$ cat src/rtl/encoder_rr_4_2.sv
// Round-robin request encoder: sticky-captures request lines into a pending mask and emits
// their binary indices one per accepted transfer over a valid/ready handshake.
module encoder_rr_4_2 #(
  parameter int unsigned N = 4
) (
  input  logic                 clk_i,
  input  logic                 rst_i,
  input  logic [N-1:0]         req_i,
  input  logic                 e_i,
  input  logic                 ready_i,
  output logic [$clog2(N)-1:0] y_o,
  output logic                 valid_o,
  output logic [N-1:0]         pend_o,
  output logic                 any_o
);

  localparam int unsigned IdxW = $clog2(N);

  typedef enum logic [0:0] {StIdle, StPresent} state_e;

  state_e            state_q;
  logic [N-1:0]      pend_q, pend_d;
  logic [IdxW-1:0]   ptr_q;
  logic [IdxW-1:0]   y_q;
  logic              valid_q;

  logic              acc;
  logic [N-1:0]      y_onehot;
  logic [N-1:0]      clr;
  logic [N-1:0]      rest;
  logic [IdxW-1:0]   ptr_inc;
  logic [IdxW-1:0]   sel_idle;
  logic [IdxW-1:0]   sel_rest;

  // First set bit of m at or above p, wrapping; N is a power of two so IdxW-bit adds wrap.
  function automatic logic [IdxW-1:0] rr_sel(input logic [N-1:0] m, input logic [IdxW-1:0] p);
    logic [IdxW-1:0] idx;
    logic            found;
    rr_sel = '0;
    found  = 1'b0;
    for (int unsigned i = 0; i < N; i++) begin
      idx = p + IdxW'(i);
      if (!found && m[idx]) begin
        rr_sel = idx;
        found  = 1'b1;
      end
    end
  endfunction

  always_comb begin
    acc      = valid_q & ready_i;
    y_onehot = '0;
    y_onehot[y_q] = 1'b1;
    clr      = acc ? y_onehot : '0;
    // Set wins over clear: a re-requested bit survives its own accept.
    pend_d   = (pend_q & ~clr) | (e_i ? req_i : '0);
    rest     = pend_q & ~y_onehot;
    ptr_inc  = y_q + IdxW'(1);
    sel_idle = rr_sel(pend_q, ptr_q);
    sel_rest = rr_sel(rest, ptr_inc);
  end

  always_ff @(posedge clk_i) begin
    if (rst_i) begin
      state_q <= StIdle;
      pend_q  <= '0;
      ptr_q   <= '0;
      y_q     <= '0;
      valid_q <= 1'b0;
    end else begin
      pend_q <= pend_d;
      unique case (state_q)
        StIdle: begin
          if (pend_q != '0) begin
            y_q     <= sel_idle;
            valid_q <= 1'b1;
            state_q <= StPresent;
          end
        end
        StPresent: begin
          if (ready_i) begin
            ptr_q <= ptr_inc;
            if (rest != '0) begin
              y_q <= sel_rest;
            end else begin
              valid_q <= 1'b0;
              state_q <= StIdle;
            end
          end
        end
        default: begin
          state_q <= StIdle;
          valid_q <= 1'b0;
        end
      endcase
    end
  end

  assign y_o     = y_q;
  assign valid_o = valid_q;
  assign pend_o  = pend_q;
  assign any_o   = |pend_q;

endmodule

$ cat config.mk
export PLATFORM = ihp-sg13g2
export DESIGN_NAME = encoder_rr_4_2
export DESIGN_NICKNAME = d
export VERILOG_FILES = /design/src/rtl/encoder_rr_4_2.sv
export SDC_FILE = /design/constraint.sdc
export NUM_CORES = 1
export LEC_CHECK = 0
export BUFFER_PORTS_ARGS = -buffer_cell sg13g2_buf_2
export CORE_AREA = 25 25 88 91
export CTS_BUF_LIST = sg13g2_buf_4
export DETAILED_ROUTE_END_ITERATION = 7
export DIE_AREA = 0 0 113 116
export HOLD_SLACK_MARGIN = 0.05
export SETUP_SLACK_MARGIN = 0.3
export SLEW_MARGIN = 5
export SYNTH_ARGS = -nofsm -noshare
export SYNTH_HDL_FRONTEND = slang
export SYNTH_SLANG_ARGS = --single-unit
export TNS_END_PERCENT = 100
$ cat constraint.sdc
create_clock -name clk_i -period 1.95 [get_ports clk_i]
set_input_delay 0.195 -clock clk_i [delete_from_list [all_inputs] [get_ports clk_i]]
set_output_delay 0.195 -clock clk_i [all_outputs]
set_load 0.01 [all_outputs]
**Word level (Yosys, flattened, before mapping)**

Cells that the tools add are included.

- Flip-flop bits (word level): 10
- Input bits: 8
- Output and inout port bits: 8
- Word-level logic and storage cells: 98

- Add/sub/neg operators: 7
- Order comparisons: 10
- Eq/ne operators: 4
- Muxes and demuxes: 46
- Bitwise logic cells: 7
- Reduce and logical (&&, ||, !) cells: 19

Operator list:

| operator | number |
|---|---|
| 2-bit by 3-bit less-than comparator with 1-bit output (second input constant) | 9 |
| 2-bit two-way mux | 11 |
| 1-bit two-way mux | 21 |
| 1-bit binary-select mux with 2-bit select | 8 |
| 2-bit adder (second input constant) | 4 |
| 4-bit bitwise AND | 2 |
| 4-bit two-way mux | 2 |
| 4-bit inverter | 2 |
| 4-bit nonzero test | 2 |
| 1-bit logical AND | 7 |
| 2-bit by 1-bit adder with 2-bit output (second input constant) | 3 |
| 1-bit logical NOT | 6 |
| 2-bit inequality test (second input constant) | 3 |
| 3-bit AND reduction | 2 |
| 4-bit OR | 1 |
| 1-bit one-hot mux with 2 select lines | 2 |
| 2-bit one-hot mux with 2 select lines | 1 |
| 4-bit OR reduction | 1 |
| 1-bit demux with 2-bit select | 1 |
| 2-bit by 1-bit >= comparator with 1-bit output (second input constant) | 1 |
| 2-bit by 1-bit inequality test with 1-bit output (second input constant) | 1 |
| 2-bit AND reduction | 1 |
| 1-bit bitwise AND | 1 |
| 1-bit inverter | 1 |

**Longest topological paths before layout**

Gate-level depths: netlist (run 1).

- Depth in word-level cells: 21
- Depth in mapped cells: 6
- Gate-level depth less buffers: 5

**Worst setup path before layout (run 1)**

OpenSTA, ideal clock, no wires.

- Kind: flip-flop to flip-flop
- Start: register y_q[1] (netlist: y_o[1])
- End: register y_q[0] (netlist: y_o[0])
- Library setup time: 0.122 ns
- Arrival: 0.942 ns
- Required time: 1.828 ns
- Slack: 0.886 ns
- Stages on the path, launching flop included: 6
- Buffers on the path: 0
- Period minus slack after synthesis: 1.064 ns
- Cell sequence: dfrbpq_1 > mux2_1 > nor4_2 > nor4_2 > o21ai_1 > mux2_1

- Word-level cells in the longest chain between the ends: 21
- Elaborated cells on any way between the ends: 38
- Those cells by class: add/sub (4); order compare (2); eq/ne (1); mux (20); bitwise (2); reduce/logical (9)

Ends and longest elaborated chain:

| item | RTL line | source |
|---|---|---|
| start, declared | 24 | `logic [IdxW-1:0] y_q;` |
| start signal, assigned | 75 | `y_q <= sel_idle;` |
| start signal, assigned | 84 | `y_q <= sel_rest;` |
| 2-bit by 3-bit less-than comparator with 1-bit output (not written as such) / 2-bit by 1-bit >= comparator with 1-bit output (equally long branches) | 53 | `y_onehot[y_q] = 1'b1;` |
| 1-bit logical AND (not written as such) | 53 |  |
| 1-bit two-way mux (not written as such) | 53 |  |
| 1-bit demux with 2-bit select | 53 |  |
| 4-bit inverter | 57 | `rest = pend_q & ~y_onehot;` |
| 4-bit bitwise AND | 57 |  |
| 1-bit binary-select mux with 2-bit select | 43 | `if (!found && m[idx]) begin` |
| 1-bit two-way mux (not written as such) | 43 |  |
| [5 not listed] | - |  |
| 1-bit logical AND | 43 |  |
| 1-bit two-way mux | 43 |  |
| 1-bit logical NOT | 43 |  |
| 1-bit logical AND | 43 |  |
| 2-bit two-way mux | 43 |  |
| 2-bit two-way mux | 83 | `if (rest != '0) begin` |
| 2-bit two-way mux | 81 | `if (ready_i) begin` |
| 2-bit one-hot mux with 2 select lines | 72 | `unique case (state_q)` |

Several ways; a longest one is shown, not always the timed one. The select of a mux whose other input is x is not followed.
A chain may end at the register's enable or synchronous reset.

**Final worst setup path (run 1)**

Same ends and word-level chain as after synthesis.

==> reports/results.tsv, run 1 <==
stage	metric	value	unit
yosys	synth.avg_cell_area	15.84	um2
critical_path	cp_data_required_time	2010	ps
clock_network	tritoncts	built	
route	detail_route.wirelength.metal2	1531	um
yosys	fraction_of_the_mapped_netlist_area_in_compound_gates	15.82	%
critical_path	end_kind	flop	
route	drtAntennaViolNets	0	
yosys	synth-seq-cells	10	
floorplanning	ports_placed_on_the_boundary	16	
yosys	synth_xor_xnor_area_share	0	%
pwr	peakVddDrop	0.005482	V
route	drt_iter0_markers	111	
critical_path	worstPathMaxFanout	6	
clock_network	clk_latency	170	ps
floorplanning	die-area	13110	um2
clock_network	cts-htree-levels	1	
route	dr_wl_metal3	1074	um
placed_design	postPlaceCellArea	1517	um2
timing	drv_fanout	0	
floorplanning	taps	0	
timing	final-hold-violation-count	0	
yosys	yosysTopAreaCell	dfrbpq_1	
timing	final.setup.tns	0	ps
route	routed_wirelength	2759	um
yosys	yosys.area_share.simple	28.96	%
pwr	total_leakage_power	0.1586	uW
route	route.detailed.vias_per_inst	6.051	
timing	fmax	828.7	MHz
global_route	number_of_antenna_violations_at_the_first_check_in_global_routing	0	
clock_network	cts-root-buf	buf_4	
yosys	synth.yosys.warnings	1	
critical_path	crit_path_start_kind	flop	
clock_network	cts.repair_timing.setup_buffer_count	0	
finish	area_growth	10.68	%
timing	final-setup-viol-count	0	
floorplanning	fp-row-count	17	
global_route	grt_remaining_overflow	0	
yosys	post_synth_mux_area_share	6.564	%
yosys	synth.cell_area	1410	um2
timing	finalClockSkew	3.687	ps
critical_path	critical_path_class	flop to flop	
yosys	synth_flop_cell	dfrbpq_1	
finish	finalInstanceArea	1560	um2
placed_design	dp.cells	115	
clock_network	post_cts_resize_count	0	
min_path	hold_crit_class	input port to flop	
clock_network	numCtsBuffers	3	
yosys	synth.top_cells.by_area	dfrbpq_1 35%, buf_16 6.4%, nor2_1 5.1%	
timing	timing.hold.ws	189.3	ps
floorplanning	initial_core_util	35.16	%
timing	final_period_minus_worst_setup_slack	1207	ps
global_route	grt_pass1_vias	721	
yosys	netlist_instances	89	
placed_design	place.gp.congestion	0.4679	
timing	post-route-period-util	61.88	%
route	drt-pass1-iter-count	4	
global_route	grt_first_pass_wirelength	4464	um
floorplanning	dieWidth	113	um
floorplanning	chip_height	116	um
clock_network	holdBufCountCts	0	
pwr	power_density	351.9	nW/um2
yosys	synth_comb_area_leader	simple AND/OR/NAND/NOR gates	
timing	setup_repair_after_global_routing_missed_its_margin	false	
placed_design	post-dp-hpwl	2278	um
global_route	pin_count_of_the_biggest_net_entering_global_routing	9	
route	route.metal4.wl	152	um
finish	layout-drive-gt1-share	21.19	%
yosys	netlist-cell-type-count	28	
critical_path	arrival	1260	ps
run	drv_cap	0	
finish	final-instance-count-excl-fill	118	
route	vias	714	
yosys	yosys-top-cells-count	10 x dfrbpq_1, 10 x nor2_1, 7 x a21oi_1, 7 x nand2_1, 6 x inv_1	
clock_network	max-clock-path-buffers	2	
floorplanning	core	4010	um2
timing	slew_headroom	90.67	%
global_route	grt_use_total	3.068	%
clock_network	clock_sink_count	10	
finish	diode_insertion_count_for_antenna_repair	0	
timing	worst_pin_slew	234.1	ps
yosys	netlist.area_leader.share	34.75	%
yosys	synth_sequential_area_ratio	34.75	%
placed_design	placement.io_buffers	15	
route	detail_route.wl_per_cell	23.38	um
timing	report.final.slew_viol_count	0	
route	detail_route.drc_violations	0	
run_status	outcome	complete, no violations	
clock_network	cts.clk_slew.worst_paths	40	ps
finish	fin_nets	128	
## area by class of cell
| class | count | area [um2] |
|---|---|---|
| clock buffers | 3 | 43.55 |
| fillers | 259 | 2449 |
| inverters | 7 | 43.55 |
| multi-input cells | 66 | 723.9 |
| flip-flops and latches | 10 | 489.9 |
| tie cells | 10 | 72.58 |
| repair buffers | 22 | 186.9 |
## layout by cell type (no fill, tap or decap), types with 3 or more instances in the layout
cell and n:
a21oi_1 7, a221oi_1 4, a22oi_1 4, and2_1 3
buf_1 7, buf_2 15, buf_4 3, dfrbpq_1 10
inv_1 6, mux2_1 3, nand2_1 7, nor2_1 10
nor2b_1 3, nor3_1 4, nor4_2 3, o21ai_1 5
tiehi 10
## flip-flops by register name (all words and copies together) (netlist names)
signal	flops
ptr_q	2
pend_o	4
state_q	1
y_o	2
valid_o	1
## worst max-delay path, cell delays in order (launching register included)
cell	delay (ps)
dfrbpq_1	210
buf_1	150
mux2_1	190
nor4_2	170
nor4_2	90
o21ai_1	110
mux2_1	170
## routing by layer
metal | part of all wire, % | GRT usage (%) | up-vias
Metal1 | - | - | 376
Metal2 | 55 | 8.474 | 304
Metal5 | 0.036 | 0 | -
Metal4 | 5.5 | 0 | 2
Metal3 | 39 | 4.227 | 32
## through the flow
step                utilization (%)  total power (uW)  setup WS (ps)
floorplan                         -             423.2          886.4
global placement              37.83             446.0          813.1
detailed placement            37.83             448.4          766.5
CTS                           38.91             551.1          753.0
global route                  38.91             578.9          636.7
finish                        38.91             549.1          743.3
## path summary, 6_finish.rpt
check / endpoint / startpoint / depth (start not counted) / slack [ps]
worst min-delay path: pend_o[1] / rst_i / 2 / 190
worst max-delay path: y_o[0] / y_o[1] / 6 / 740
worst max register to register: y_o[0] / y_o[1] / 6 / 740
worst min register to register: ptr_q[0] / ptr_q[0] / 2 / 330
## where the power goes
group	internal, uW	switching [uW]	total, uW
logic	58.1	71.2	129
clock network	56.5	46.9	104
registers	301	15.0	316
total	416	133	549
## cells by family after synthesis
kind of cell           Yosys count
other                            1
AOI/OAI and AO/OA               21
DFF                             10
muxes                            4
buffers and inverters           12
and+or+nand+nor                 41
Power figures use the tool's default switching activity.
==> run 2, diff against run 1 <==
==> constraint.sdc (replaced) <==
create_clock -name clk_i -period 1 [get_ports clk_i]
set_input_delay 0.1 -clock clk_i [delete_from_list [all_inputs] [get_ports clk_i]]
set_output_delay 0.1 -clock clk_i [all_outputs]
set_load 0.01 [all_outputs]
==> run 2 against run 1 <==
Effect of this change:
- combinational power grew to 3.4 times the previous value
- the flow now finishes with violations (setup timing)
- fmax grew 16%
- count of clock-buffer cells in the layout is the same
- flip-flop and latch count is the same
- register-to-register slack lost 790 ps
- critical path depth shrank 1
- via count grew 20%
- routed wire length grew 28%
- largest cell class unchanged
- worst hold slack lost 85 ps
- utilization grew 12 points
==> reports/results.tsv, run 2 (synthesized netlist as in run 1, its figures left out) <==
stage	metric	value	unit	change
timing	final_period_minus_worst_setup_slack	1044	ps	was 1207 ps
floorplanning	dieWidth	113	um	unchanged
pwr	internal_power	959.6	uW	was 415.9 uW
timing	final-hold-violation-count	0		unchanged
route	route.detailed.vias_per_inst	5.558		was 6.051
floorplanning	core	4010	um2	unchanged
clock_network	cts-htree-levels	1		unchanged
clock_network	cts.clk_slew.worst_paths	40	ps	about the same
route	routed_wirelength	3539	um	was 2759 um
run_status	outcome	complete, but fails checks		was complete, no violations
timing	final-setup-viol-count	3		was 0
clock_network	holdBufCountCts	0		unchanged
clock_network	numCtsBuffers	3		unchanged
pwr	seq_power_share	49.1	%	was 57.6%
min_path	worstHoldEndpoint	pend_o[1]		unchanged
min_path	number_of_cells_on_the_worst_hold_path	2		unchanged
critical_path	crit_path_start_kind	flop		unchanged
finish	fillCellCount	245		was 259
global_route	grt_remaining_overflow	0		unchanged
timing	post-route-period-util	104.4	%	was 61.88%
clock_network	max-clock-path-buffers	2		unchanged
global_route	number_of_antenna_violations_at_the_first_check_in_global_routing	0		unchanged
global_route	grt_first_pass_wirelength	5472	um	was 4464 um
clock_network	clk_latency	170	ps	about the same
placed_design	placement.io_buffers	15		unchanged
min_path	timing.hold.worst.start	rst_i		unchanged
finish	most_frequent_standard_cell_in_the_layout_excluding_fill_and_tap_cells	buf_2		unchanged
critical_path	critical_path_class	flop to flop		unchanged
critical_path	end_kind	flop		unchanged
pwr	p_clk_share	16.3	%	was 18.9%
global_route	pin_count_of_the_biggest_net_entering_global_routing	8		was 9
route	vias	856		was 714
clock_network	clock_sink_count	10		unchanged
global_route	grt_pass1_vias	867		was 721
critical_path	critical_path.reg2reg.startpoint	y_o[0]		was y_o[1]
floorplanning	fp-row-count	17		unchanged
timing	slew_headroom	92.20	%	was 90.67%
pwr	p_sw_share	24.67	%	was 24.22%
critical_path	cp_data_required_time	1050	ps	was 2010 ps
timing	worst_pin_slew	195.6	ps	was 234.1 ps
finish	finalInstanceArea	2047	um2	was 1560 um2
pwr	peakVddDrop	0.005177	V	was 0.005482 V
finish	diode_insertion_count_for_antenna_repair	0		unchanged
critical_path	worstPathMaxFanout	6		unchanged
finish	largest_register_ffs	4		unchanged
floorplanning	taps	0		unchanged
critical_path	setup.reg_to_reg.worst_slack	-40	ps	was 740 ps
clock_network	tritoncts	built		unchanged
global_route	grt_use_total	3.781	%	was 3.068%
route	drtAntennaViolNets	0		unchanged
floorplanning	chip_height	116	um	unchanged
timing	fmax	957.9	MHz	was 828.7 MHz
placed_design	post-dp-hpwl	2554	um	was 2278 um
run_status	failed_checks	setup timing		
pwr	total_leakage_power	0.1371	uW	was 0.1586 uW
finish	layout.cells.most_common_list	24 x buf_2, 23 x buf_1, 10 x buf_8, 10 x tiehi, 8 x nor2_1		was 15 x buf_2, 10 x nor2_1, 10 x dfrbpq_1, 10 x tiehi
critical_path	crit-reg2reg-capture	y_o[0]		unchanged
placed_design	postPlaceCellArea	1682	um2	was 1517 um2
critical_path	reg2reg_depth	5		was 6
timing	finalClockSkew	2.118	ps	was 3.687 ps
pwr	power_density	622.5	nW/um2	was 351.9 nW/um2
floorplanning	initial_core_util	35.16	%	unchanged
route	drt_iter0_markers	98		was 111
finish	layout-drive-gt1-share	37.01	%	was 21.19%
placed_design	place.gp.congestion	0.4719		was 0.4679
run	drv_cap	0		unchanged
floorplanning	die-area	13110	um2	unchanged
timing	final.setup.tns	-74.55	ps	was 0 ps
critical_path	arrival	1100	ps	was 1260 ps
pwr	net-switching-power	314.3	uW	was 133.0 uW
route	detail_route.wl_per_cell	22.98	um	was 23.38 um
timing	setup_slack	-43.93	ps	was 743.3 ps
route	detail_route.drc_violations	0		unchanged
floorplanning	ports_placed_on_the_boundary	16		unchanged
timing	setup_repair_after_global_routing_missed_its_margin	true		was false
finish	area_growth	45.17	%	was 10.68%
timing	drv_fanout	0		unchanged
route	drt-pass1-iter-count	4		unchanged
timing	report.final.slew_viol_count	0		unchanged
critical_path	source_of_the_critical_timing_path	y_o[0]		was y_o[1]
pwr	share_comb_of_total_power	34.6	%	was 23.6%
clock_network	cts-root-buf	buf_4		unchanged
min_path	hold_crit_class	input port to flop		unchanged
finish	fin_nets	163		was 128
[run 2: cell types whose count changed in the layout (fill, tap and decap cells not counted), moves of 6 or more]
cell	delta
buf_8	+10
dfrbpq_2	+6
dfrbpq_1	-6
buf_1	+16
buf_2	+9
[run 2: critical path: stages, from the launching register on]
cell	delay [ps]
dfrbpq_2	220
nand2b_2	130
nor4_2	200
nor4_2	90
o21ai_1	110
mux2_1	180
[run 2: worst max-delay path by stage]
stage / to / depth (start not counted)
2_1_floorplan: y_o[0] / 5
4_1_cts: y_o[0] / 5
3_5_place_dp: y_o[0] / 6
6_report: y_o[0] / 5
3_3_place_gp: y_o[0] / 5
5_1_grt: y_o[0] / 5
[run 2: metrics by stage]
stage                     worst slack (ps)  cells  hold WS (ps)  total power [uW]  util, %
final                               -43.93    154         104.1              1274    51.04
after global routing                -94.68    154         106.0              1349    51.04
after CTS                           -17.34    150         93.46              1222    48.10
after detailed placement            -29.38    132         276.5             930.3    41.95
after global placement              -18.64    132         277.4             922.1    41.95
after floorplan                     -22.59     98         205.8             829.2        -
[run 2: power by group through the flow]
stage                     Clock, uW  Sequential, uW  Combinational (uW)
after floorplan                   0             630                 199
after global placement            0             628                 294
after detailed placement          0             629                 301
after CTS                       215             624                 384
after global routing            239             630                 480
final                           207             626                 441
[run 2: cell type report]
class | count | area, um2 | area share [%]
multi-input cells | 66 | 760.2 | 37.15
repair buffers | 57 | 620.5 | 30.32
flip-flops and latches | 10 | 500.8 | 24.47
tie cells | 10 | 72.58 | 3.546
clock buffers | 3 | 43.55 | 2.128
inverters | 7 | 43.55 | 2.128
clock inverters | 1 | 5.443 | 0.2660
[run 2: what timing repair did]
item	4_1_cts	5_1_grt
endpoints found under the setup margin	13	16
setup buffers	14	4
pin swaps	16	17
gates resized for setup	16	15
[run 2: per-layer routing]
layer | vias up | GRT usage (%) | wire (um)
Metal1 | 443 | - | -
Metal2 | 382 | 10.65 | 2053
Metal3 | 31 | 5.039 | 1283
Metal4 | 0 | 0 | 202
Metal5 | - | 0 | 0
==> run 3, diff against run 2 <==
--- a/config.mk
+++ b/config.mk
@@ -12,6 +12,7 @@
 export DIE_AREA = 0 0 113 116
 export HOLD_SLACK_MARGIN = 0.05
 export SETUP_SLACK_MARGIN = 0.3
+export SKIP_LAST_GASP = 1
 export SLEW_MARGIN = 5
 export SYNTH_ARGS = -nofsm -noshare
 export SYNTH_HDL_FRONTEND = slang
==> constraint.sdc (replaced) <==
create_clock -name clk_i -period 1.34 [get_ports clk_i]
set_input_delay 0.134 -clock clk_i [delete_from_list [all_inputs] [get_ports clk_i]]
set_output_delay 0.134 -clock clk_i [all_outputs]
set_load 0.01 [all_outputs]
==> run 3 against run 2 <==
Effect of this change:
- the run now ends clean
- combinational power fell by 50%
- non-clock buffer count fell by 21
- worst setup slack improved by 300 ps
- critical path depth rose by 2
- register-to-register slack improved by 300 ps
- total power fell by 34%
- flip-flop and latch count did not move
- critical path type unchanged
- largest power group unchanged
- highest routed layer unchanged
==> reports/results.tsv, run 3 (synthesized netlist as in run 1, its figures left out) <==
stage	metric	value	unit	change
clock_network	tritoncts	built		unchanged
timing	report.final.slew_viol_count	0		unchanged
pwr	power_density	493.3	nW/um2	was 622.5 nW/um2
critical_path	critical-path-max-stage-delay	230	ps	was 220 ps
global_route	number_of_antenna_violations_at_the_first_check_in_global_routing	0		unchanged
floorplanning	fp-row-count	17		unchanged
global_route	grt_remaining_overflow	0		unchanged
timing	final-hold-violation-count	0		unchanged
clock_network	cts-root-buf	buf_4		unchanged
finish	layout-drive-gt1-share	27.07	%	was 37.01%
critical_path	setup.reg_to_reg.worst_slack	260	ps	was -40 ps
placed_design	place.gp.congestion	0.4712		was 0.4719
timing	setup_repair_after_global_routing_missed_its_margin	true		unchanged
pwr	peakVddDrop	0.001931	V	was 0.005177 V
critical_path	critical-path-top-delay-family	simple AND/OR/NAND/NOR gates		unchanged
finish	fillCellCount	256		was 245
route	routed_wirelength	3022	um	was 3539 um
placed_design	post-dp-hpwl	2284	um	was 2554 um
route	dr_wl_metal3	1121	um	was 1283 um
run_status	outcome	complete, no violations		was complete, but fails checks
clock_network	clk_latency	170	ps	about the same
global_route	use_metal2	8.755	%	was 10.65%
route	route.metal4.wl	125	um	was 202 um
finish	combined_area_of_the_multi_input_logic_cells	725.8	um2	was 760.2 um2
critical_path	critical_path.reg2reg.startpoint	y_o[0]		unchanged
critical_path	critical_path_class	flop to flop		unchanged
finish	area_growth	21.24	%	was 45.17%
timing	finalClockSkew	3.432	ps	was 2.118 ps
global_route	grt_first_pass_wirelength	4507	um	was 5472 um
run	drv_cap	0		unchanged
global_route	top_usage_layer	Metal2		unchanged
critical_path	crit-reg2reg-capture	y_o[1]		was y_o[0]
timing	fmax	922.5	MHz	was 957.9 MHz
timing	final.setup.tns	0	ps	was -74.55 ps
floorplanning	dieWidth	113	um	unchanged
floorplanning	chip_height	116	um	unchanged
global_route	gr-usage-metal3	4.255	%	was 5.039%
finish	final-instance-count-excl-fill	133		was 154
critical_path	cp_data_required_time	1390	ps	was 1050 ps
pwr	total_leakage_power	0.1504	uW	was 0.1371 uW
clock_network	cts-htree-levels	1		unchanged
placed_design	placement.io_buffers	15		unchanged
global_route	grt_use_total	3.139	%	was 3.781%
pwr	report.power.total	843.1	uW	was 1274 uW
route	vias	775		was 856
finish	layout.cells.most_common_list	19 x buf_2, 16 x buf_1, 10 x nor2_1, 10 x tiehi		was 24 x buf_2, 23 x buf_1, 10 x buf_8, 10 x tiehi, 8 x nor2_1
timing	final-setup-viol-count	0		was 3
route	route.detailed.vias_per_inst	5.827		was 5.558
critical_path	worst_setup_ep	y_o[1]		was y_o[0]
floorplanning	taps	0		unchanged
global_route	pin_count_of_the_biggest_net_entering_global_routing	9		was 8
global_route	routing_usage_on_metal4	0	%	unchanged
critical_path	critPathBufInv	2		was 0
critical_path	crit_chain	buf_2 -> nor2_1 -> and2_2 -> buf_1 -> or4_1 -> a221oi_1 -> nor3_1		was nand2b_2 -> nor4_2 -> nor4_2 -> o21ai_1 -> mux2_1
global_route	grt_pass1_vias	694		was 867
finish	diode_insertion_count_for_antenna_repair	0		unchanged
critical_path	cp.depth	7		was 5
floorplanning	core	4010	um2	unchanged
clock_network	clock_sink_count	10		unchanged
timing	slew_headroom	92.38	%	was 92.20%
floorplanning	die-area	13110	um2	unchanged
route	drt_iter0_markers	95		was 98
timing	final_period_minus_worst_setup_slack	1084	ps	was 1044 ps
floorplanning	ports_placed_on_the_boundary	16		unchanged
clock_network	numCtsBuffers	3		unchanged
route	detail_route.wirelength.metal2	1775	um	was 2053 um
timing	post-route-period-util	80.89	%	was 104.4%
finish	most_frequent_standard_cell_in_the_layout_excluding_fill_and_tap_cells	buf_2		unchanged
clock_network	cts.clk_slew.worst_paths	40	ps	about the same
route	drt-pass1-iter-count	4		unchanged
route	detail_route.drc_violations	0		unchanged
finish	largest_register_ffs	4		unchanged
critical_path	arrival	1140	ps	was 1100 ps
critical_path	reg2reg_depth	7		was 5
min_path	number_of_cells_on_the_worst_hold_path	2		unchanged
finish	seqCellArea	499.0	um2	was 500.8 um2
finish	fin_nets	142		was 163
critical_path	crit_path_start_kind	flop		unchanged
critical_path	source_of_the_critical_timing_path	y_o[0]		unchanged
critical_path	end_kind	flop		unchanged
route	drtAntennaViolNets	0		unchanged
placed_design	dp.cells	118		was 132
clock_network	max-clock-path-buffers	2		unchanged
clock_network	holdBufCountCts	0		unchanged
route	detail_route.wl_per_cell	22.72	um	was 22.98 um
floorplanning	initial_core_util	35.16	%	unchanged
timing	worst_pin_slew	191.1	ps	was 195.6 ps
timing	drv_fanout	0		unchanged
critical_path	timing.critical_path.slowest_stage_cell	dfrbpq_2		unchanged
min_path	hold_crit_class	input port to flop		unchanged
critical_path	worstPathMaxFanout	8		was 6
[run 3: cell count changes in the layout (fill, tap and decap cells not counted), sizes merged]
| cell | delta |
|---|---|
| buf | -21 |
[run 3: worst min path at each step]
stage / to / start
2_1_floorplan: pend_o[1] / e_i
3_3_place_gp: pend_o[1] / req_i[1]
3_5_place_dp: pend_o[1] / req_i[1]
4_1_cts: pend_o[1] / req_i[1]
5_1_grt: pend_o[1] / req_i[1]
6_report: valid_o / rst_i
[run 3: where the power goes]
part / internal [uW] / total, uW / switching (uW)
clock: 84.5 / 156 / 71.7
combinational: 107 / 219 / 112
sequential: 442 / 468 / 25.3
[run 3: per-layer routing]
metal   vias up  share of wire (%)
Metal2      344                 59
Metal1      403                  -
Metal3       28                 37
Metal5        -                  0
Metal4        0                4.1
[run 3: worst register-to-register path, delay by kind of cell (launching register included)]
family | cells | stage delay, ps
and+or+nand+nor | 4 | 410
DFF | 1 | 230
buffers and inverters | 2 | 170
AOI/OAI and AO/OA | 1 | 160
[run 3: what timing repair did]
action,CTS,global route
setup endpoints to repair,2,4
gates resized for setup,4,5
setup buffers,5,6
pin swaps,3,6
[run 3: cell type report]
type | instances | area share (%)
multi-input cells | 66 | 42.46
inverters | 7 | 2.972
flip-flops and latches | 10 | 29.19
clock inverters | 1 | 0.3185
repair buffers | 36 | 18.26
clock buffers | 3 | 2.548
tie cells | 10 | 4.246
[run 3: through the flow]
stage                     cell area, um2  setup slack (ps)  utilization (%)  hold WS [ps]
after global placement              1540             273.6            38.42         312.5
after floorplan                     1477             311.4                -         239.8
final                               1709             256.0            42.62         131.5
after global routing                1709             194.0            42.62         127.1
after CTS                           1637             293.7            40.81         130.3
after detailed placement            1540             260.7            38.42         313.5
